===== config.mk =====
export PLATFORM = ihp-sg13g2
export DESIGN_NAME = multicycle_ctrl
export DESIGN_NICKNAME = d
export VERILOG_FILES = /design/src/rtl/multicycle_ctrl.sv
export SDC_FILE = /design/constraint.sdc
export NUM_CORES = 1
export LEC_CHECK = 0
export BUFFER_PORTS_ARGS = -buffer_cell sg13g2_buf_1
export CORE_AREA = 20 20 83 86
export CTS_CLUSTER_DIAMETER = 40
export DETAILED_ROUTE_END_ITERATION = 10
export DIE_AREA = 0 0 103 106
export PLACE_DENSITY_LB_ADDON = 0.1
export SYNTH_ARGS = -nofsm -noshare
export SYNTH_HDL_FRONTEND = slang
export SYNTH_SLANG_ARGS = --single-unit

===== constraint.sdc =====
create_clock -name clk -period 1.13 [get_ports clk]
set_input_delay 0.113 -clock clk [delete_from_list [all_inputs] [get_ports clk]]
set_output_delay 0.113 -clock clk [all_outputs]
set_load 0.05 [all_outputs]

===== src/rtl/multicycle_ctrl.sv =====
// Control unit for the multicycle RV32I core. It shares one memory port and
// one ALU between all instruction phases.
// A Moore FSM steps each instruction through fetch, decode, execute, memory
// and writeback. The outputs are decoded from the state register. They also
// depend on the memory ready handshake and, in DECODE, on the opcode.
// All strobes and selects are forced low while reset is high, so a reset that
// arrives during a store removes mem_write in the same cycle.
module multicycle_ctrl #(
    parameter bit SUPPORT_JALR  = 1'b1,
    parameter bit SUPPORT_UTYPE = 1'b1,
    parameter bit MEM_HANDSHAKE = 1'b1
) (
    input  logic       clk,
    input  logic       reset,
    input  logic [6:0] op,
    input  logic [2:0] funct3,
    input  logic       zero,
    input  logic       mem_ready,
    output logic       adr_src,
    output logic       mem_req,
    output logic       mem_write,
    output logic       ir_write,
    output logic       pc_write,
    output logic       pc_src,
    output logic       reg_write,
    output logic [1:0] result_src,
    output logic [1:0] alu_src_a,
    output logic [1:0] alu_src_b,
    output logic [1:0] alu_op,
    output logic [2:0] imm_src,
    output logic       illegal_instr,
    output logic       instr_retire,
    output logic [3:0] state_dbg
);

    typedef enum logic [3:0] {
        S_FETCH    = 4'd0,
        S_DECODE   = 4'd1,
        S_MEMADR   = 4'd2,
        S_MEMREAD  = 4'd3,
        S_MEMWB    = 4'd4,
        S_MEMWRITE = 4'd5,
        S_EXECR    = 4'd6,
        S_EXECI    = 4'd7,
        S_ALUWB    = 4'd8,
        S_BRANCH   = 4'd9,
        S_JAL      = 4'd10,
        S_JALR     = 4'd11,
        S_LUI      = 4'd12,
        S_AUIPC    = 4'd13
    } state_t;

    localparam logic [6:0] OP_LW    = 7'b0000011;
    localparam logic [6:0] OP_SW    = 7'b0100011;
    localparam logic [6:0] OP_R     = 7'b0110011;
    localparam logic [6:0] OP_I     = 7'b0010011;
    localparam logic [6:0] OP_BR    = 7'b1100011;
    localparam logic [6:0] OP_JAL   = 7'b1101111;
    localparam logic [6:0] OP_JALR  = 7'b1100111;
    localparam logic [6:0] OP_LUI   = 7'b0110111;
    localparam logic [6:0] OP_AUIPC = 7'b0010111;

    state_t     state_r;
    state_t     state_next_s;
    logic       ready_s;

    logic       adr_src_s;
    logic       mem_req_s;
    logic       mem_write_s;
    logic       ir_write_s;
    logic       pc_write_s;
    logic       pc_src_s;
    logic       reg_write_s;
    logic [1:0] result_src_s;
    logic [1:0] alu_src_a_s;
    logic [1:0] alu_src_b_s;
    logic [1:0] alu_op_s;
    logic [2:0] imm_src_s;
    logic       illegal_s;
    logic       retire_s;

    // Returns the state that follows DECODE, or FETCH for an opcode this build does not execute.
    function automatic state_t decode_next(input logic [6:0] op_v, input logic [2:0] f3_v);
        state_t ns;
        ns = S_FETCH;
        case (op_v)
            OP_LW, OP_SW: ns = S_MEMADR;
            OP_R:         ns = S_EXECR;
            OP_I:         ns = S_EXECI;
            OP_BR: begin
                if (f3_v == 3'b000 || f3_v == 3'b001) ns = S_BRANCH;
                else                                  ns = S_FETCH;
            end
            OP_JAL:       ns = S_JAL;
            OP_JALR: begin
                if (SUPPORT_JALR) ns = S_JALR;
                else              ns = S_FETCH;
            end
            OP_LUI: begin
                if (SUPPORT_UTYPE) ns = S_LUI;
                else               ns = S_FETCH;
            end
            OP_AUIPC: begin
                if (SUPPORT_UTYPE) ns = S_AUIPC;
                else               ns = S_FETCH;
            end
            default:      ns = S_FETCH;
        endcase
        return ns;
    endfunction

    assign ready_s = MEM_HANDSHAKE ? mem_ready : 1'b1;

    // State register; reset returns to FETCH asynchronously.
    always_ff @(posedge clk or posedge reset) begin
        if (reset) state_r <= S_FETCH;
        else       state_r <= state_next_s;
    end

    // Selects the immediate format from the opcode alone, without regard to the current state.
    always_comb begin
        imm_src_s = 3'b000;
        case (op)
            OP_SW:            imm_src_s = 3'b001;
            OP_BR:            imm_src_s = 3'b010;
            OP_JAL:           imm_src_s = 3'b011;
            OP_LUI, OP_AUIPC: imm_src_s = 3'b100;
            default:          imm_src_s = 3'b000;
        endcase
    end

    // Next-state logic and per-state datapath controls; anything not set here stays 0.
    always_comb begin
        state_next_s = S_FETCH;
        adr_src_s    = 1'b0;
        mem_req_s    = 1'b0;
        mem_write_s  = 1'b0;
        ir_write_s   = 1'b0;
        pc_write_s   = 1'b0;
        pc_src_s     = 1'b0;
        reg_write_s  = 1'b0;
        result_src_s = 2'b00;
        alu_src_a_s  = 2'b00;
        alu_src_b_s  = 2'b00;
        alu_op_s     = 2'b00;
        illegal_s    = 1'b0;
        retire_s     = 1'b0;
        case (state_r)
            S_FETCH: begin
                mem_req_s    = 1'b1;
                alu_src_b_s  = 2'b10;
                result_src_s = 2'b10;
                ir_write_s   = ready_s;
                pc_write_s   = ready_s;
                if (ready_s) state_next_s = S_DECODE;
                else         state_next_s = S_FETCH;
            end
            S_DECODE: begin
                // Compute the branch target into ALUOut while the opcode is decoded.
                alu_src_a_s  = 2'b01;
                alu_src_b_s  = 2'b01;
                state_next_s = decode_next(op, funct3);
                if (decode_next(op, funct3) == S_FETCH) begin
                    illegal_s = 1'b1;
                    retire_s  = 1'b1;
                end else begin
                    illegal_s = 1'b0;
                    retire_s  = 1'b0;
                end
            end
            S_MEMADR: begin
                alu_src_a_s = 2'b10;
                alu_src_b_s = 2'b01;
                if (op == OP_LW) state_next_s = S_MEMREAD;
                else             state_next_s = S_MEMWRITE;
            end
            S_MEMREAD: begin
                adr_src_s = 1'b1;
                mem_req_s = 1'b1;
                if (ready_s) state_next_s = S_MEMWB;
                else         state_next_s = S_MEMREAD;
            end
            S_MEMWB: begin
                result_src_s = 2'b01;
                reg_write_s  = 1'b1;
                retire_s     = 1'b1;
                state_next_s = S_FETCH;
            end
            S_MEMWRITE: begin
                adr_src_s   = 1'b1;
                mem_req_s   = 1'b1;
                mem_write_s = 1'b1;
                retire_s    = ready_s;
                if (ready_s) state_next_s = S_FETCH;
                else         state_next_s = S_MEMWRITE;
            end
            S_EXECR: begin
                alu_src_a_s  = 2'b10;
                alu_op_s     = 2'b10;
                state_next_s = S_ALUWB;
            end
            S_EXECI: begin
                alu_src_a_s  = 2'b10;
                alu_src_b_s  = 2'b01;
                alu_op_s     = 2'b10;
                state_next_s = S_ALUWB;
            end
            S_ALUWB: begin
                reg_write_s  = 1'b1;
                retire_s     = 1'b1;
                state_next_s = S_FETCH;
            end
            S_BRANCH: begin
                // BEQ is taken when zero is set; BNE (funct3[0]=1) is taken when it is clear.
                alu_src_a_s  = 2'b10;
                alu_op_s     = 2'b01;
                pc_write_s   = zero ^ funct3[0];
                retire_s     = 1'b1;
                state_next_s = S_FETCH;
            end
            S_JAL: begin
                // The target is already in ALUOut; the ALU now forms OldPC+4 for the link write.
                alu_src_a_s  = 2'b01;
                alu_src_b_s  = 2'b10;
                pc_write_s   = 1'b1;
                state_next_s = S_ALUWB;
            end
            S_JALR: begin
                // The PC register still holds OldPC+4, so it supplies the link value directly.
                alu_src_a_s  = 2'b10;
                alu_src_b_s  = 2'b01;
                pc_src_s     = 1'b1;
                pc_write_s   = 1'b1;
                result_src_s = 2'b11;
                reg_write_s  = 1'b1;
                retire_s     = 1'b1;
                state_next_s = S_FETCH;
            end
            S_LUI: begin
                alu_src_a_s  = 2'b11;
                alu_src_b_s  = 2'b01;
                state_next_s = S_ALUWB;
            end
            S_AUIPC: begin
                alu_src_a_s  = 2'b01;
                alu_src_b_s  = 2'b01;
                state_next_s = S_ALUWB;
            end
            default: begin
                state_next_s = S_FETCH;
            end
        endcase
    end

    // Forces every strobe and select low while reset is asserted.
    always_comb begin
        if (reset) begin
            adr_src       = 1'b0;
            mem_req       = 1'b0;
            mem_write     = 1'b0;
            ir_write      = 1'b0;
            pc_write      = 1'b0;
            pc_src        = 1'b0;
            reg_write     = 1'b0;
            result_src    = 2'b00;
            alu_src_a     = 2'b00;
            alu_src_b     = 2'b00;
            alu_op        = 2'b00;
            imm_src       = 3'b000;
            illegal_instr = 1'b0;
            instr_retire  = 1'b0;
        end else begin
            adr_src       = adr_src_s;
            mem_req       = mem_req_s;
            mem_write     = mem_write_s;
            ir_write      = ir_write_s;
            pc_write      = pc_write_s;
            pc_src        = pc_src_s;
            reg_write     = reg_write_s;
            result_src    = result_src_s;
            alu_src_a     = alu_src_a_s;
            alu_src_b     = alu_src_b_s;
            alu_op        = alu_op_s;
            imm_src       = imm_src_s;
            illegal_instr = illegal_s;
            instr_retire  = retire_s;
        end
    end

    assign state_dbg = state_r;

endmodule


===== ihp-sg13g2_excerpts/config.mk =====
# From ihp-sg13g2/config.mk (excerpt)
# A value set with ?= is a default, which the design's own settings replace.
export DONT_USE_CELLS += \
sg13g2_lgcp_1 \
sg13g2_sighold \
sg13g2_slgcp_1 \
sg13g2_dfrbp_2
export MIN_ROUTING_LAYER    ?= Metal2
export MAX_ROUTING_LAYER    ?= Metal5

===== ihp-sg13g2_excerpts/tech.lef =====
# From ihp-sg13g2/lef/sg13g2_tech.lef (excerpt)
LAYER Metal1
  TYPE ROUTING ;
  DIRECTION HORIZONTAL ;
  PITCH 0.42 ;
  WIDTH 0.16 ;
END Metal1
LAYER Metal2
  TYPE ROUTING ;
  DIRECTION VERTICAL ;
  PITCH 0.48 ;
  WIDTH 0.20 ;
END Metal2
LAYER Metal3
  TYPE ROUTING ;
  DIRECTION HORIZONTAL ;
  PITCH 0.42 ;
  WIDTH 0.20 ;
END Metal3
LAYER Metal4
  TYPE ROUTING ;
  DIRECTION VERTICAL ;
  PITCH 0.48 ;
  WIDTH 0.20 ;
END Metal4
LAYER Metal5
  TYPE ROUTING ;
  DIRECTION HORIZONTAL ;
  PITCH 0.42 ;
  WIDTH 0.20 ;
END Metal5
# From ihp-sg13g2/lef/sg13g2_stdcell.lef (excerpt)
SITE CoreSite
  CLASS CORE ;
  SIZE 0.48 BY 3.78 ;
END CoreSite

===== ihp-sg13g2_excerpts/setRC.tcl =====
# From ihp-sg13g2/setRC.tcl (excerpt)
# kohm/um and pF/um, for estimates until the routed wires are extracted.
set_layer_rc -layer Metal2 -resistance 2.53519E-03 -capacitance 1.69121E-04
set_layer_rc -layer Metal3 -resistance 1.54329E-03 -capacitance 1.82832E-04
set_layer_rc -layer Metal4 -resistance 6.31424E-04 -capacitance 1.66454E-04
set_layer_rc -layer Metal5 -resistance 6.84051E-04 -capacitance 8.57431E-05
set_wire_rc -signal -resistance 2.07259E-03 -capacitance 1.73072E-04
set_wire_rc -clock -resistance 2.48603E-03 -capacitance 1.44812E-04

===== ihp-sg13g2_excerpts/cells.lib =====
/* Excerpt of the cell library that the flow read, with its values unchanged. It holds, for a
   selection of cell families, the type with the most total area after synthesis of the first run.
   It also covers part of the worst setup path after synthesis of the first run. Delay tables are
   given for some arcs of that path, cut to the rows and columns near its slews and loads. Of an
   arc's conditions, only those that set its delay on the path are kept. Everything else is left
   out. */
/* ihp-sg13g2/lib/sg13g2_stdcell_typ_1p20V_25C.lib */
library (sg13g2_stdcell_typ_1p20V_25C) {
  delay_model : table_lookup;
  capacitive_load_unit (1,pf);
  leakage_power_unit : "1pW";
  time_unit : "1ns";
  voltage_unit : "1V";
  input_threshold_pct_fall : 50;
  input_threshold_pct_rise : 50;
  nom_temperature : 25;
  nom_voltage : 1.2;
  output_threshold_pct_fall : 50;
  output_threshold_pct_rise : 50;
  slew_lower_threshold_pct_fall : 20;
  slew_lower_threshold_pct_rise : 20;
  slew_upper_threshold_pct_fall : 80;
  slew_upper_threshold_pct_rise : 80;
  operating_conditions (sg13g2_stdcell_typ_1p20V_25C) {
    process : 1;
    temperature : 25;
    voltage : 1.2;
  }
  lu_table_template (TIMING_DELAY_7x7ds1) {
    variable_1 : input_net_transition;
    variable_2 : total_output_net_capacitance;
  }
  cell (sg13g2_a21o_1) {
    area : 12.7008;
    pin (X) {
      direction : "output";
      function : "((A1*A2)+B1)";
      max_capacitance : 0.3;
      timing () {
        related_pin : "B1";
        timing_sense : positive_unate;
        timing_type : combinational;
        when : "(A1 * !A2)";
        cell_rise (TIMING_DELAY_7x7ds1) {
          index_1 ("0.6408, 1.263");
          index_2 ("0.039, 0.0648, 0.108");
          values ( \
            "0.306937, 0.377996, 0.497731", \
            "0.376173, 0.446838, 0.56613" \
          );
        }
      }
    }
    pin (A1) {
      direction : "input";
      capacitance : 0.00271758;
    }
    pin (A2) {
      direction : "input";
      capacitance : 0.00280734;
    }
    pin (B1) {
      direction : "input";
      capacitance : 0.00263163;
    }
  }
  cell (sg13g2_a21oi_1) {
    area : 9.072;
    cell_leakage_power : 114.477;
    pin (Y) {
      direction : "output";
      function : "!((A1*A2)+B1)";
      max_capacitance : 0.3;
    }
    pin (A1) {
      direction : "input";
      capacitance : 0.00301392;
    }
    pin (A2) {
      direction : "input";
      capacitance : 0.00304949;
    }
    pin (B1) {
      direction : "input";
      capacitance : 0.00287829;
    }
  }
  cell (sg13g2_dfrbpq_1) {
    area : 48.9888;
    cell_leakage_power : 510.516;
    pin (Q) {
      direction : "output";
      function : "IQ";
      max_capacitance : 0.3;
      timing () {
        related_pin : "CLK";
        timing_sense : non_unate;
        timing_type : rising_edge;
        cell_rise (TIMING_DELAY_7x7ds1) {
          index_1 ("0.0186, 0.0966, 0.174");
          index_2 ("0.0648, 0.108");
          values ( \
            "0.336742, 0.456284", \
            "0.374646, 0.494267", \
            "0.400172, 0.519756" \
          );
        }
      }
    }
    pin (CLK) {
      direction : "input";
      capacitance : 0.00276968;
    }
    pin (D) {
      direction : "input";
      capacitance : 0.00141962;
    }
    pin (RESET_B) {
      direction : "input";
      capacitance : 0.00508666;
    }
    ff (IQ,IQN) {
      clear : "RESET_B'";
      clocked_on : "CLK";
      next_state : "D";
    }
  }
  cell (sg13g2_nand2_1) {
    area : 7.2576;
    pin (Y) {
      direction : "output";
      function : "!(A*B)";
      max_capacitance : 0.3;
      timing () {
        related_pin : "B";
        timing_sense : negative_unate;
        timing_type : combinational;
        cell_fall (TIMING_DELAY_7x7ds1) {
          index_1 ("0.0966, 0.174");
          index_2 ("0.001, 0.0234, 0.039");
          values ( \
            "0.0596944, 0.16506, 0.229528", \
            "0.0739712, 0.196359, 0.264002" \
          );
        }
      }
    }
    pin (A) {
      direction : "input";
      capacitance : 0.00288593;
    }
    pin (B) {
      direction : "input";
      capacitance : 0.00297812;
    }
  }
  cell (sg13g2_nand2b_1) {
    area : 9.072;
    cell_leakage_power : 128.618;
    pin (Y) {
      direction : "output";
      function : "!(!A_N*B)";
      max_capacitance : 0.3;
    }
    pin (A_N) {
      direction : "input";
      capacitance : 0.00224218;
    }
    pin (B) {
      direction : "input";
      capacitance : 0.00302537;
    }
  }
  cell (sg13g2_nor2_1) {
    area : 7.2576;
    cell_leakage_power : 82.9235;
    pin (Y) {
      direction : "output";
      function : "!(A+B)";
      max_capacitance : 0.3;
    }
    pin (A) {
      direction : "input";
      capacitance : 0.00304068;
    }
    pin (B) {
      direction : "input";
      capacitance : 0.00291906;
    }
  }
  cell (sg13g2_nor3_1) {
    area : 9.072;
    pin (Y) {
      direction : "output";
      function : "!(A+B+C)";
      max_capacitance : 0.3;
      timing () {
        related_pin : "B";
        timing_sense : negative_unate;
        timing_type : combinational;
        cell_rise (TIMING_DELAY_7x7ds1) {
          index_1 ("0.0186, 0.0966, 0.174");
          index_2 ("0.039, 0.0648");
          values ( \
            "0.406929, 0.632144", \
            "0.436026, 0.66196", \
            "0.462346, 0.688677" \
          );
        }
      }
    }
    pin (A) {
      direction : "input";
      capacitance : 0.00301098;
    }
    pin (B) {
      direction : "input";
      capacitance : 0.00302226;
    }
    pin (C) {
      direction : "input";
      capacitance : 0.00289876;
    }
  }
  cell (sg13g2_o21ai_1) {
    area : 9.072;
    cell_leakage_power : 126.64;
    pin (Y) {
      direction : "output";
      function : "!((A1+A2)*B1)";
      max_capacitance : 0.3;
    }
    pin (A1) {
      direction : "input";
      capacitance : 0.00337155;
    }
    pin (A2) {
      direction : "input";
      capacitance : 0.0033406;
    }
    pin (B1) {
      direction : "input";
      capacitance : 0.00320963;
    }
  }
}

# [After elaboration in Yosys (flattened, before gate mapping)]
# Index checks and enable logic that the tools add are counted.
# W data, S select, Z words.
[classes] div_mod_pow=0 eq_ne=23 n_reduce_logical=17 n_addsub=0 n_mul=0 n_lt_le_gt_ge=0 shift=0 n_bitwise=1 mux=37
[op_table] op="$pmux W4 S8" n=1
[op_table] op="$eq A4 B4 Y1 const B" n=6
[op_table] op="$pmux W4 S6" n=1
[op_table] op="$eq A7 B6 Y1 const B" n=3
[op_table] op="$eq A7 B7 Y1 const B" n=3
[op_table] op="$mux W1" n=18
[op_table] op="$eq A4 B3 Y1 const B" n=4
[op_table] op="$eq A7 B5 Y1 const B" n=2
[op_table] op="$mux W3" n=4
[op_table] op="$pmux W2 S3" n=2
[op_table] op="$pmux W3 S4" n=1
[op_table] op="$reduce_or A2 Y1" n=6
[op_table] op="$reduce_or A5 Y1" n=2
[op_table] op="$reduce_or A3 Y1" n=3
[op_table] op="$eq A4 B2 Y1 const B" n=2
[op_table] op="$logic_not A4 Y1" n=2
[op_table] op="$mux W2" n=4
[op_table] op="$mux W4" n=2
[op_table] op="$pmux W2 S2" n=2
[op_table] op="$eq A7 B2 Y1 const B" n=1
[op_table] op="$pmux W1 S3" n=2
[op_table] op="$reduce_or A6 Y1" n=1
[op_table] op="$eq A4 B1 Y1 const B" n=1
[op_table] op="$reduce_or A4 Y1" n=1
[op_table] op="4 further kinds" n=4
[word_totals] ff_bits=4 output_inout_bits=24 n_memories=0 inputBits=14 ram_bits=0 latch_bits=0 romBits=0 elab_cells=79

# [Depth between registers and ports, before layout]
# Gate-level depths: netlist of the first run.
[depth] ltp_word=9 mapped_depth=6 ltp_nobuf=5

# [Worst setup path before layout of the first run]
# OpenSTA, ideal clock, no wires.
[synth_timing] kind="register to output" startpoint="register state_r[0] (netlist: state_dbg[0])" endpoint="output instr_retire" arrival_ns=1.543 path_slack_ns=-0.526 stages_incl_launch_ff=6 cell_sequence="dfrbpq_1 nand2b_1 nor4_1 nand2_1 nor3_1 a21o_1"
[synth_between] elab_chain_len=4 elab_cells_between_ends=9
[synth_rtl] item="start, declared" line_no="63" text="state_t state_r;"
[synth_rtl] item="start signal, assigned" line_no="117" text="else state_r <= state_next_s;"
[synth_rtl] item="$eq A4 B4 Y1 or $eq A4 B3 Y1 (tied branches)" line_no="148" text="case (state_r)"
[synth_rtl] item="$reduce_or A4 Y1 (no line)"
[synth_rtl] item="$pmux W1 S3 *" line_no="148"
[synth_rtl] item="$mux W1 *" line_no="257" text="if (reset) begin"
[synth_rtl] item="end, declared" line_no="32" text="output logic instr_retire,"
# Every way passes the cells marked *; elsewhere a longest branch is shown, timed or not.

# [Worst setup path in the final report of the first run]
[layout_timing] startpoint="register state_r[0] (netlist: state_dbg[0])" endpoint="output alu_src_b[0]"
[layout_between] elab_chain_len=4 elab_cells_between_ends=12
[layout_rtl] item="$eq A4 B2 Y1, or another cell as far along" line_no="148"
[layout_rtl] item="$reduce_or A6 Y1 (no line) or $reduce_or A2 Y1 (tied branches)"
[layout_rtl] item="$pmux W2 S2 *" line_no="148"
[layout_rtl] item="$mux W2 *" line_no="257"
[layout_rtl] item="end, declared" line_no="28" text="output logic [1:0] alu_src_b,"
# Marks and branches as above.

# [Use of the excerpt's cells after synthesis of the first run]
[synth_cells_by_type] lib_cell="dfrbpq_1" n=4 area_um2=196.0
[synth_cells_by_type] lib_cell="a21oi_1" n=14 area_um2=127.0
[synth_cells_by_type] lib_cell="nor2_1" n=14 area_um2=101.6
[synth_cells_by_type] lib_cell="nand2b_1" n=10 area_um2=90.7
[synth_cells_by_type] lib_cell="o21ai_1" n=10 area_um2=90.7
[synth_cells_by_type] lib_cell="nor3_1" n=9 area_um2=81.6
[synth_cells_by_type] lib_cell="nand2_1" n=9 area_um2=65.3
[synth_cells_by_type] lib_cell="a21o_1" n=2 area_um2=25.4
[synth_cells_by_type] lib_cell="other types (19)" n=44 area_um2=449.8
[synth_cells_by_type] lib_cell="total" n=116 area_um2=1228.2

# [Worst setup path after synthesis of the first run, arc by arc]
# OpenSTA, ideal clock, no wires.
[synth_path_start] kind="register to output" launch_clk_at_ns=0.0000
[synth_arcs] lib_cell="dfrbpq_1" arc="CLK to Q" edges="rise to rise" input_transition_ns=0.0000 output_load_pF=0.0675 cell_delay_ns=0.3352
[synth_arcs] lib_cell="nand2b_1" arc="B to Y" edges="rise to fall" input_transition_ns=0.2800 output_load_pF=0.0083 cell_delay_ns=0.1356
[synth_arcs] lib_cell="nor4_1" arc="D to Y" edges="fall to rise" input_transition_ns=0.0918 output_load_pF=0.0031 cell_delay_ns=0.1196
[synth_arcs] lib_cell="nand2_1" arc="B to Y" edges="rise to fall" input_transition_ns=0.1269 output_load_pF=0.0030 cell_delay_ns=0.0754
[synth_arcs] lib_cell="nor3_1" arc="B to Y" edges="fall to rise" input_transition_ns=0.0449 output_load_pF=0.0527 cell_delay_ns=0.5364
[synth_arcs] lib_cell="a21o_1" arc="B1 to X" edges="rise to rise" input_transition_ns=0.6764 output_load_pF=0.0500 cell_delay_ns=0.3412
[synth_capture] arrival_ns=1.5434 required_time_ns=1.0170 path_slack_ns=-0.5264

==> results of run 1 <==
## path summary, 6_finish.rpt
kind / startpoint / endpoint / depth (start not counted)
max: state_dbg[0]$_DFF_PP0_ / alu_src_b[0] / 6
min in group asynchronous: reset / state_dbg[2]$_DFF_PP0_ / 3
min reg2reg: state_dbg[3]$_DFF_PP0_ / state_dbg[1]$_DFF_PP0_ / 2
min: op[5] / state_dbg[0]$_DFF_PP0_ / 4
max in group asynchronous: reset / state_dbg[0]$_DFF_PP0_ / 3
max reg2reg: state_dbg[2]$_DFF_PP0_ / state_dbg[2]$_DFF_PP0_ / 5
## report_power, final
| part | total [W] | internal, W | switching [W] |
|---|---|---|---|
| registers | 0.000220 | 0.000208 | 0.0000124 |
| logic | 0.000419 | 0.000189 | 0.000231 |
| clock network | 0.0000830 | 0.0000516 | 0.0000313 |
## cells in the final DEF (no fill, tap or decap), types with 3 or more instances in the layout
master    Yosys  layout
nor2b_2       1       3
a21oi_1      14      13
or2_1         3       3
o21ai_1      10      10
a22oi_1       4       4
inv_1         4       3
nand3_1       4       4
nand2_1       9       8
buf_2         1      10
buf_1         7      44
nor2_2        1       4
buf_8         0      20
nor3_1        9       4
nor2_1       14      11
nor3_2        0       5
nand2b_1     10       8
dfrbpq_2      0       4
## worst register-to-register path, delay by kind of cell (launching register included)
family | cells | stage delay [ns]
flip-flops | 1 | 0.23
buffers and inverters | 2 | 0.31
AND/OR/NAND/NOR | 1 | 0.08
AO/OA/AOI/OAI | 2 | 0.17
## metal layers
metal   track usage  vias up  wire length (um)
Metal5            0        -                 0
Metal4            0        0                37
Metal3       0.0803       11              1810
Metal2        0.125      453              2190
Metal1            -      543                 -
## kinds of logic after synthesis
group,share of synthesized area
and+or+nand+nor,0.482
DFF,0.160
xor gates and xnor gates,0.0473
buffers and inverters,0.0665
AOI/OAI and AO/OA,0.245
## repair_timing
action                     4_1_cts  5_1_grt
setup endpoints to repair        6        7
resized for setup               10       11
pin swaps                        1        4
setup buffers                    2        8
## per-stage QoR
step                      hold WS (ns)  instances  setup TNS, ns  utilization
after floorplan                  0.266        116         -0.297            -
after global placement           0.395        169              0        0.516
after detailed placement         0.409        169              0        0.516
after CTS                        0.268        174              0        0.540
after global routing             0.299        182        -0.0984        0.569
final                            0.275        182              0        0.569
## layout make-up
type / instances / share of cell area
Multi-Input combinational cell: 100 / 0.484
Sequential cell: 4 / 0.0946
Inverter: 4 / 0.0110
Timing Repair Buffer: 71 / 0.398
Clock buffer: 3 / 0.0127
==> results_dict.tcl, run 1 <==
set metrics [dict create \
    syn_area_um2 1230 \
    hold_viol 0 \
    synth_area_leader_cell "dfrbpq_1" \
    critPathTopFamily "simple AND/OR/NAND/NOR gates" \
    worst_setup_path_start_kind "flop" \
    cts_buffers 3 \
    placed_area_um2 1950 \
    ir_drop_v 0.00456 \
    synth_fp_nets 130 \
    cp_max_fo 4 \
    final_layout_size_suffix_gt1_frac 0.302 \
    place_congestion 0.529 \
    end_kind "primary output" \
    setup_violations 0 \
    worst_path_largest_cell_delay_ns 0.21 \
    synth-seq-cells 4 \
    tightest_slew_ns 0.221 \
    design_power_total_w 0.000723 \
    taps 0 \
    period_share 0.982 \
    first_global_vias 1015 \
    ys_seq_area_frac 0.160 \
    clock.fmax_ghz 0.901 \
    nFillCells 234 \
    synth_top_area_share 0.160 \
    ys.flop_type "dfrbpq_1" \
    post-route-cell-area_um2 2150 \
    slew_headroom 0.912 \
    critPathKind "reg2out" \
    seqCellArea_um2 203 \
    yosys-top-cells-area "dfrbpq_1 16%, a21oi_1 10%, nor2_1 8.3%" \
    synthCells 116 \
    die_w_um 103 \
    antenna_found_initial 0 \
    cts_tree "done" \
    nets 198 \
    holdBufCountCts 0 \
    viasPerCell 5.53 \
    ys_top_cells_by_count "14 x a21oi_1, 14 x nor2_1, 10 x nand2b_1, 10 x o21ai_1" \
    clkTransAtPathRegs_ns 0.03 \
    num_rows 16 \
    grt_overflow 0 \
    vias 1007 \
    wl_per_cell_um 22.2 \
    routed_wl_um 4040 \
    r2r_slack_ns 0.20 \
    cp_num_buf_inv 2 \
    syn_avg_cell_area_um2 10.6 \
    antenna_cells 0 \
    die-area_um2 10900 \
    drc 0 \
    finalCriticalPeriod_ns 1.11 \
    area_delta_synth_final_pct 74.9 \
    multi_input_area_um2 1040 \
    clock_sinks 4 \
    fp.dieH_um 106 \
    grt_usage 0.0497 \
    io_pins 38 \
    crit_chain "inv_1 -> nand2_2 -> and2_2 -> or2_1 -> a221oi_1 -> buf_8" \
    cts_max_path_buffers 2 \
    grt_pass1_wl_um 6140 \
    cts_max_level 1 \
    power_density_nw_per_um2 336 \
    synth.distinct_cells 27 \
    required_ns 1.02 \
    slowest_stage "dfrbpq_2" \
    initial_core_util 0.325 \
    first_pass_iters 4 \
    drv_slew 0 \
    skew_ns 0.000171 \
    dp_hpwl_um 3290 \
    rsz0062_at_grt "true" \
    clock_latency_ns 0.13 \
    arrival_ns 1.00 \
    worst_slack_ns 0.0201 \
    leakagePower_nw 119 \
    dp_worst_setup_slack_ns 0.0674 \
    cap_viol_max_count 0 \
    hold_class "in2reg" \
    ant_nets 0 \
    synth_warnings 1 \
    core_area_um2 3770 \
    fanout_violations 0 \
    grt_max_degree 9 \
    first_iter_violations 56 \
    cts_root_buf "buf_2" \
    status "finished, final reports clean" \
    portBuffers 37 \
    largest_reg_flops 4 \
]
(Power assumes the default switching activity.)
==> inputs of run 2 (changes only) <==
--- a/config.mk
+++ b/config.mk
@@ -5,6 +5,7 @@
 export SDC_FILE = /design/constraint.sdc
 export NUM_CORES = 1
 export LEC_CHECK = 0
+export ABC_AREA = 1
 export BUFFER_PORTS_ARGS = -buffer_cell sg13g2_buf_1
 export CORE_AREA = 20 20 83 86
 export CTS_CLUSTER_DIAMETER = 40
==> run 2 against run 1 <==
Sequential share of layout area increased by 1.6 points; combinational power shrank 41%; first-iteration DRC count down 1.8%.
==> results_dict.tcl, run 2 <==
set metrics [dict create \
    routed_wl_um 3520 \
    worst_slack_ns 0.0119 \
    worst_setup_path_start_kind "flop" \
    leakagePower_nw 128 \
    fanout_violations 0 \
    clkTransAtPathRegs_ns 0.03 \
    r2r_cells 7 \
    synth_top_area_share 0.199 \
    syn_area_um2 1170 \
    wl_per_cell_um 19.3 \
    ir_drop_v 0.00111 \
    grt_overflow 0 \
    grt_max_degree 9 \
    period_share 0.989 \
    first_pass_iters 4 \
    drv_slew 0 \
    cp_num_buf_inv 1 \
    critPathKind "reg2out" \
    ys_seq_area_frac 0.168 \
    seqCellArea_um2 203 \
    viasPerCell 5.10 \
    end_kind "primary output" \
    placed_area_um2 1630 \
    clock_sinks 4 \
    nets 198 \
    ys_top_cells_by_count "32 x nand2_1, 23 x nor2_1, 15 x inv_1" \
    nFillCells 272 \
    synth.distinct_cells 20 \
    clock_latency_ns 0.14 \
    final_cell_mix "39 x buf_1, 27 x nand2_1, 18 x nor2_1" \
    power_frac_clock 0.164 \
    comb_power_share 0.453 \
    first_iter_violations 55 \
    die-area_um2 10900 \
    min_path_cells 4 \
    power_density_nw_per_um2 295 \
    largest_reg_flops 4 \
    hp-start "op[4]" \
    dpl.cell_count 167 \
    hold_class "in2reg" \
    final_common_cell "buf_1" \
    fin_hold_ws_ns 0.244 \
    setup_violations 0 \
    holdBufCountCts 0 \
    switching_share 0.358 \
    portBuffers 37 \
    rsz0062_at_grt "true" \
    cts_max_path_buffers 2 \
    slew_headroom 0.908 \
    taps 0 \
    antenna_cells 0 \
    ys.flop_type "dfrbpq_1" \
    vias 929 \
    holdPathEnd "state_dbg[1]$_DFF_PP0_" \
    slowest_stage "dfrbpq_2" \
    status "finished, final reports clean" \
    syn_avg_cell_area_um2 9.41 \
    r2r_start "state_dbg[2]$_DFF_PP0_" \
    fp.dieH_um 106 \
    yosysMostFrequentCell "nand2_1" \
    critPathTopFamily "simple AND/OR/NAND/NOR gates" \
    skew_ns 0.00218 \
    seq_power_share 0.383 \
    worst_path_largest_cell_delay_ns 0.20 \
    grt_usage 0.0452 \
    grt_pass1_wl_um 5530 \
    p_switching_w 0.000194 \
    place_congestion 0.535 \
    post-route-cell-area_um2 1830 \
    io_pins 38 \
    cp_max_fo 5 \
    die_w_um 103 \
    arrival_ns 1.01 \
    wl_metal3_um 1610 \
    hold_viol 0 \
    cts_root_buf "buf_2" \
    ant_nets 0 \
    core_area_um2 3770 \
    num_rows 16 \
    antenna_found_initial 0 \
    synth_fp_nets 138 \
    tightest_slew_ns 0.230 \
    initial_core_util 0.309 \
    r2r_slack_ns 0.20 \
    synthCells 124 \
    dp_worst_setup_slack_ns 0.0689 \
    synth_area_leader_cell "nand2_1" \
    rr_endpoint "state_dbg[0]$_DFF_PP0_" \
    area_delta_synth_final_pct 57.2 \
    drc 0 \
    first_global_vias 959 \
    multi_input_area_um2 920 \
    cp.depth 7 \
    clock.fmax_ghz 0.894 \
    synth-seq-cells 4 \
    wl_metal4_um 68 \
    internal-power_w 0.000348 \
    required_ns 1.02 \
    final_layout_size_suffix_gt1_frac 0.280 \
    finalCriticalPeriod_ns 1.12 \
    wl_metal2_um 1840 \
    cap_viol_max_count 0 \
    yosys-top-cells-area "nand2_1 20%, dfrbpq_1 17%, nor2_1 14%" \
    fin_cells 182 \
    cts_tree "done" \
    cts_max_level 1 \
    cts_buffers 3 \
    synth_warnings 1 \
    crit_top_cell "nor2_2" \
    dp_hpwl_um 2910 \
    crit_chain "nor2_2 -> nand2_2 -> nor2_2 -> nor2b_2 -> nand3_1 -> nand2_1 -> buf_8" \
]
-- run 2: changes by cell type after synthesis, sizes merged, moves of 6 or more --
| cell | delta |
|---|---|
| nand2 | +25 |
| inv | +13 |
| nor2 | +13 |
| nand3 | +7 |
| o21ai | -6 |
| buf | -7 |
| nand2b | -9 |
| a21oi | -7 |
-- run 2: cell type report --
type                    count  share of cell area
multi-input cells         102               0.501
repair buffers             56               0.316
flip-flops and latches      4               0.111
inverters                  17              0.0574
clock buffers               3              0.0148
-- run 2: how the worst max path moves through the flow --
stage,slack [ns],start,endpoint
3_3_place_gp,0.08,state_dbg[3]$_DFF_PP0_,pc_write
3_5_place_dp,0.07,state_dbg[3]$_DFF_PP0_,pc_write
4_1_cts,0.003,state_dbg[0]$_DFF_PP0_,instr_retire
5_1_grt,-0.07,state_dbg[0]$_DFF_PP0_,instr_retire
6_report,0.01,state_dbg[2]$_DFF_PP0_,instr_retire
2_1_floorplan,-0.02,state_dbg[2]$_DFF_PP0_,mem_req
-- run 2: stage by stage --
step	setup TNS (ns)	total power [W]	utilization
finish	0	0.000542	0.486
floorplan	-0.0287	0.000337	-
detailed placement	0	0.000434	0.431
CTS	0	0.000532	0.451
global route	-0.255	0.000571	0.486
global placement	0	0.000433	0.431
-- run 2: worst reg2reg max path, delay by kind of cell, from the launching register on --
kind,cells,stage delay [ns]
DFF,1,0.20
and+or+nand+nor,5,0.45
buffers and inverters,2,0.16
-- run 2: kinds of logic after synthesis --
| logic type | synth area share |
|---|---|
| AO/OA/AOI/OAI | 0.120 |
| XOR/XNOR | 0.0124 |
| buffers and inverters | 0.0886 |
| flip-flops | 0.168 |
| AND/OR/NAND/NOR | 0.611 |
-- run 2: layer usage --
layer	share of wire	GRT usage
Metal5	0	0
Metal4	0.019	0
Metal3	0.46	0.0757
Metal2	0.52	0.110
-- run 2: timing repair --
item | in CTS | in global routing
setup buffers | 4 | 8
setup endpoints to repair | 7 | 10
gates resized for setup | 6 | 19
pin swaps | 4 | 7
-- run 2: power groups by stage --
| stage | registers [W] | clock network [W] | logic, W |
|---|---|---|---|
| finish | 0.000208 | 0.0000887 | 0.000246 |
| detailed placement | 0.000209 | 0 | 0.000225 |
| floorplan | 0.000219 | 0 | 0.000118 |
| global route | 0.000208 | 0.0000993 | 0.000264 |
| CTS | 0.000207 | 0.0000918 | 0.000233 |
| global placement | 0.000209 | 0 | 0.000224 |
==> inputs of run 3 (changes only) <==
--- a/config.mk
+++ b/config.mk
@@ -8,10 +8,11 @@
 export ABC_AREA = 1
 export BUFFER_PORTS_ARGS = -buffer_cell sg13g2_buf_1
 export CORE_AREA = 20 20 83 86
+export CTS_BUF_LIST = sg13g2_buf_4 sg13g2_buf_8
 export CTS_CLUSTER_DIAMETER = 40
 export DETAILED_ROUTE_END_ITERATION = 10
 export DIE_AREA = 0 0 103 106
-export PLACE_DENSITY_LB_ADDON = 0.1
+export PLACE_DENSITY_LB_ADDON = 0.15
 export SYNTH_ARGS = -nofsm -noshare
 export SYNTH_HDL_FRONTEND = slang
 export SYNTH_SLANG_ARGS = --single-unit
==> run 3 against run 2 <==
Design area rose by 1.3%; sequential share of layout area shrank 0.14 points; register-to-register slack about the same; highest routed layer unchanged.
==> results_dict.tcl, run 3 (synthesis results as in run 2) <==
set metrics [dict create \
    status "finished, final reports clean" \
    die_w_um 103 \
    ir_drop_v 0.00184 \
    routed_wl_um 3550 \
    hold_viol 0 \
    area_delta_synth_final_pct 59.3 \
    portBuffers 37 \
    first_pass_iters 4 \
    setup_violations 0 \
    grt_max_degree 9 \
    comb_power_share 0.422 \
    hold_class "in2reg" \
    final_common_cell "buf_1" \
    p_switching_w 0.000197 \
    ant_nets 0 \
    required_ns 1.02 \
    fin_tns_setup_ns 0 \
    drc 0 \
    initial_core_util 0.309 \
    cts_max_level 1 \
    rsz0062_at_grt "true" \
    fp.dieH_um 106 \
    cts_max_path_buffers 2 \
    antenna_cells 0 \
    power_frac_clock 0.227 \
    io_pins 38 \
    num_rows 16 \
    design_power_total_w 0.000591 \
    post-route-cell-area_um2 1860 \
    final_cell_mix "40 x buf_1, 25 x nand2_1, 18 x nor2_1" \
    period_share 0.984 \
    wl_metal2_um 1850 \
    place_congestion 0.529 \
    dp_hpwl_um 2850 \
    end_kind "primary output" \
    final_layout_size_suffix_gt1_frac 0.286 \
    slew_headroom 0.908 \
    switching_share 0.334 \
    arrival_ns 1.00 \
    tightest_slew_ns 0.229 \
    die-area_um2 10900 \
    core_area_um2 3770 \
    nFillCells 259 \
    cts_buffers 3 \
    first_iter_violations 61 \
    grt_usage 0.0455 \
    cap_viol_max_count 0 \
    skew_ns 0.00282 \
    clock.fmax_ghz 0.899 \
    critPathKind "reg2out" \
    viasPerCell 5.17 \
    cts_tree "done" \
    placed_area_um2 1630 \
    internal-power_w 0.000394 \
    finalCriticalPeriod_ns 1.11 \
    cp_max_fo 4 \
    clock_sinks 4 \
    taps 0 \
    clock_latency_ns 0.15 \
    nets 198 \
    leakagePower_nw 127 \
    wl_metal3_um 1640 \
    r2r_cells 8 \
    wl_per_cell_um 19.5 \
    grt_overflow 0 \
    power_density_nw_per_um2 318 \
    drv_slew 0 \
    seq_power_share 0.351 \
    largest_reg_flops 4 \
    min_path_cells 3 \
    antenna_found_initial 0 \
    vias 941 \
    fanout_violations 0 \
    grt_pass1_wl_um 5580 \
    cts_root_buf "buf_4" \
    post-route-util 0.492 \
    first_global_vias 925 \
    worst_setup_path_start_kind "flop" \
    wl_metal4_um 61 \
    clkTransAtPathRegs_ns 0.03 \
]
-- run 3: through the flow --
| stage | cells | hold slack (ns) | setup WS [ns] |
|---|---|---|---|
| 6_report | 182 | 0.218 | 0.0180 |
| 3_5_place_dp | 165 | 0.377 | 0.102 |
| 3_3_place_gp | 165 | 0.377 | 0.0806 |
| 5_1_grt | 182 | 0.240 | -0.0778 |
| 4_1_cts | 173 | 0.218 | 0.00305 |
| 2_1_floorplan | 124 | 0.262 | -0.0157 |
-- run 3: cell type report --
cell class / count / area, um^2 / share of cell area
clock buffers: 3 / 43.5 / 0.0234
inverters: 17 / 102 / 0.0547
multi-input cells: 102 / 938 / 0.505
flip-flops and latches: 4 / 203 / 0.109
repair buffers: 56 / 572 / 0.308
-- run 3: layer usage --
metal   vias to the layer above  part of all wire  track usage
Metal5                        -                 0            0
Metal4                        0             0.017            0
Metal3                       20              0.46       0.0760
Metal2                      412              0.52        0.111
Metal1                      509                 -            -
-- run 3: critical path, cell delays in order (launching register included) --
cell and delay, ns:
dfrbpq_2 0.22, inv_4 0.04, nor2_2 0.08, buf_2 0.10
nand2_2 0.07, nand2_2 0.05, a21oi_2 0.03, o21ai_1 0.14
buf_8 0.12
-- run 3: final timing paths --
| kind | start | slack (ns) | to |
|---|---|---|---|
| worst max-delay path | state_dbg[0]$_DFF_PP0_ | 0.02 | alu_src_a[1] |
| worst min-delay path | op[4] | 0.22 | state_dbg[2]$_DFF_PP0_ |
| worst max register to register | state_dbg[0]$_DFF_PP0_ | 0.20 | state_dbg[0]$_DFF_PP0_ |
| worst min register to register | state_dbg[1]$_DFF_PP0_ | 0.41 | state_dbg[2]$_DFF_PP0_ |
| max in group asynchronous | reset | 0.57 | state_dbg[3]$_DFF_PP0_ |
| min in group asynchronous | reset | 0.53 | state_dbg[0]$_DFF_PP0_ |
-- run 3: power by group through the flow --
stage / clock network (W) / logic (W) / registers [W]
global route: 0.000149 / 0.000269 / 0.000208
finish: 0.000134 / 0.000249 / 0.000208
global placement: 0 / 0.000224 / 0.000208
floorplan: 0 / 0.000118 / 0.000219
CTS: 0.000137 / 0.000236 / 0.000206
detailed placement: 0 / 0.000224 / 0.000209
-- run 3: repair_timing --
action,4_1_cts,5_1_grt
hold buffers,0,0
gates cloned,0,0
setup buffers,5,9
setup endpoints to repair,8,15
pin swaps,4,10
resized for setup,7,18
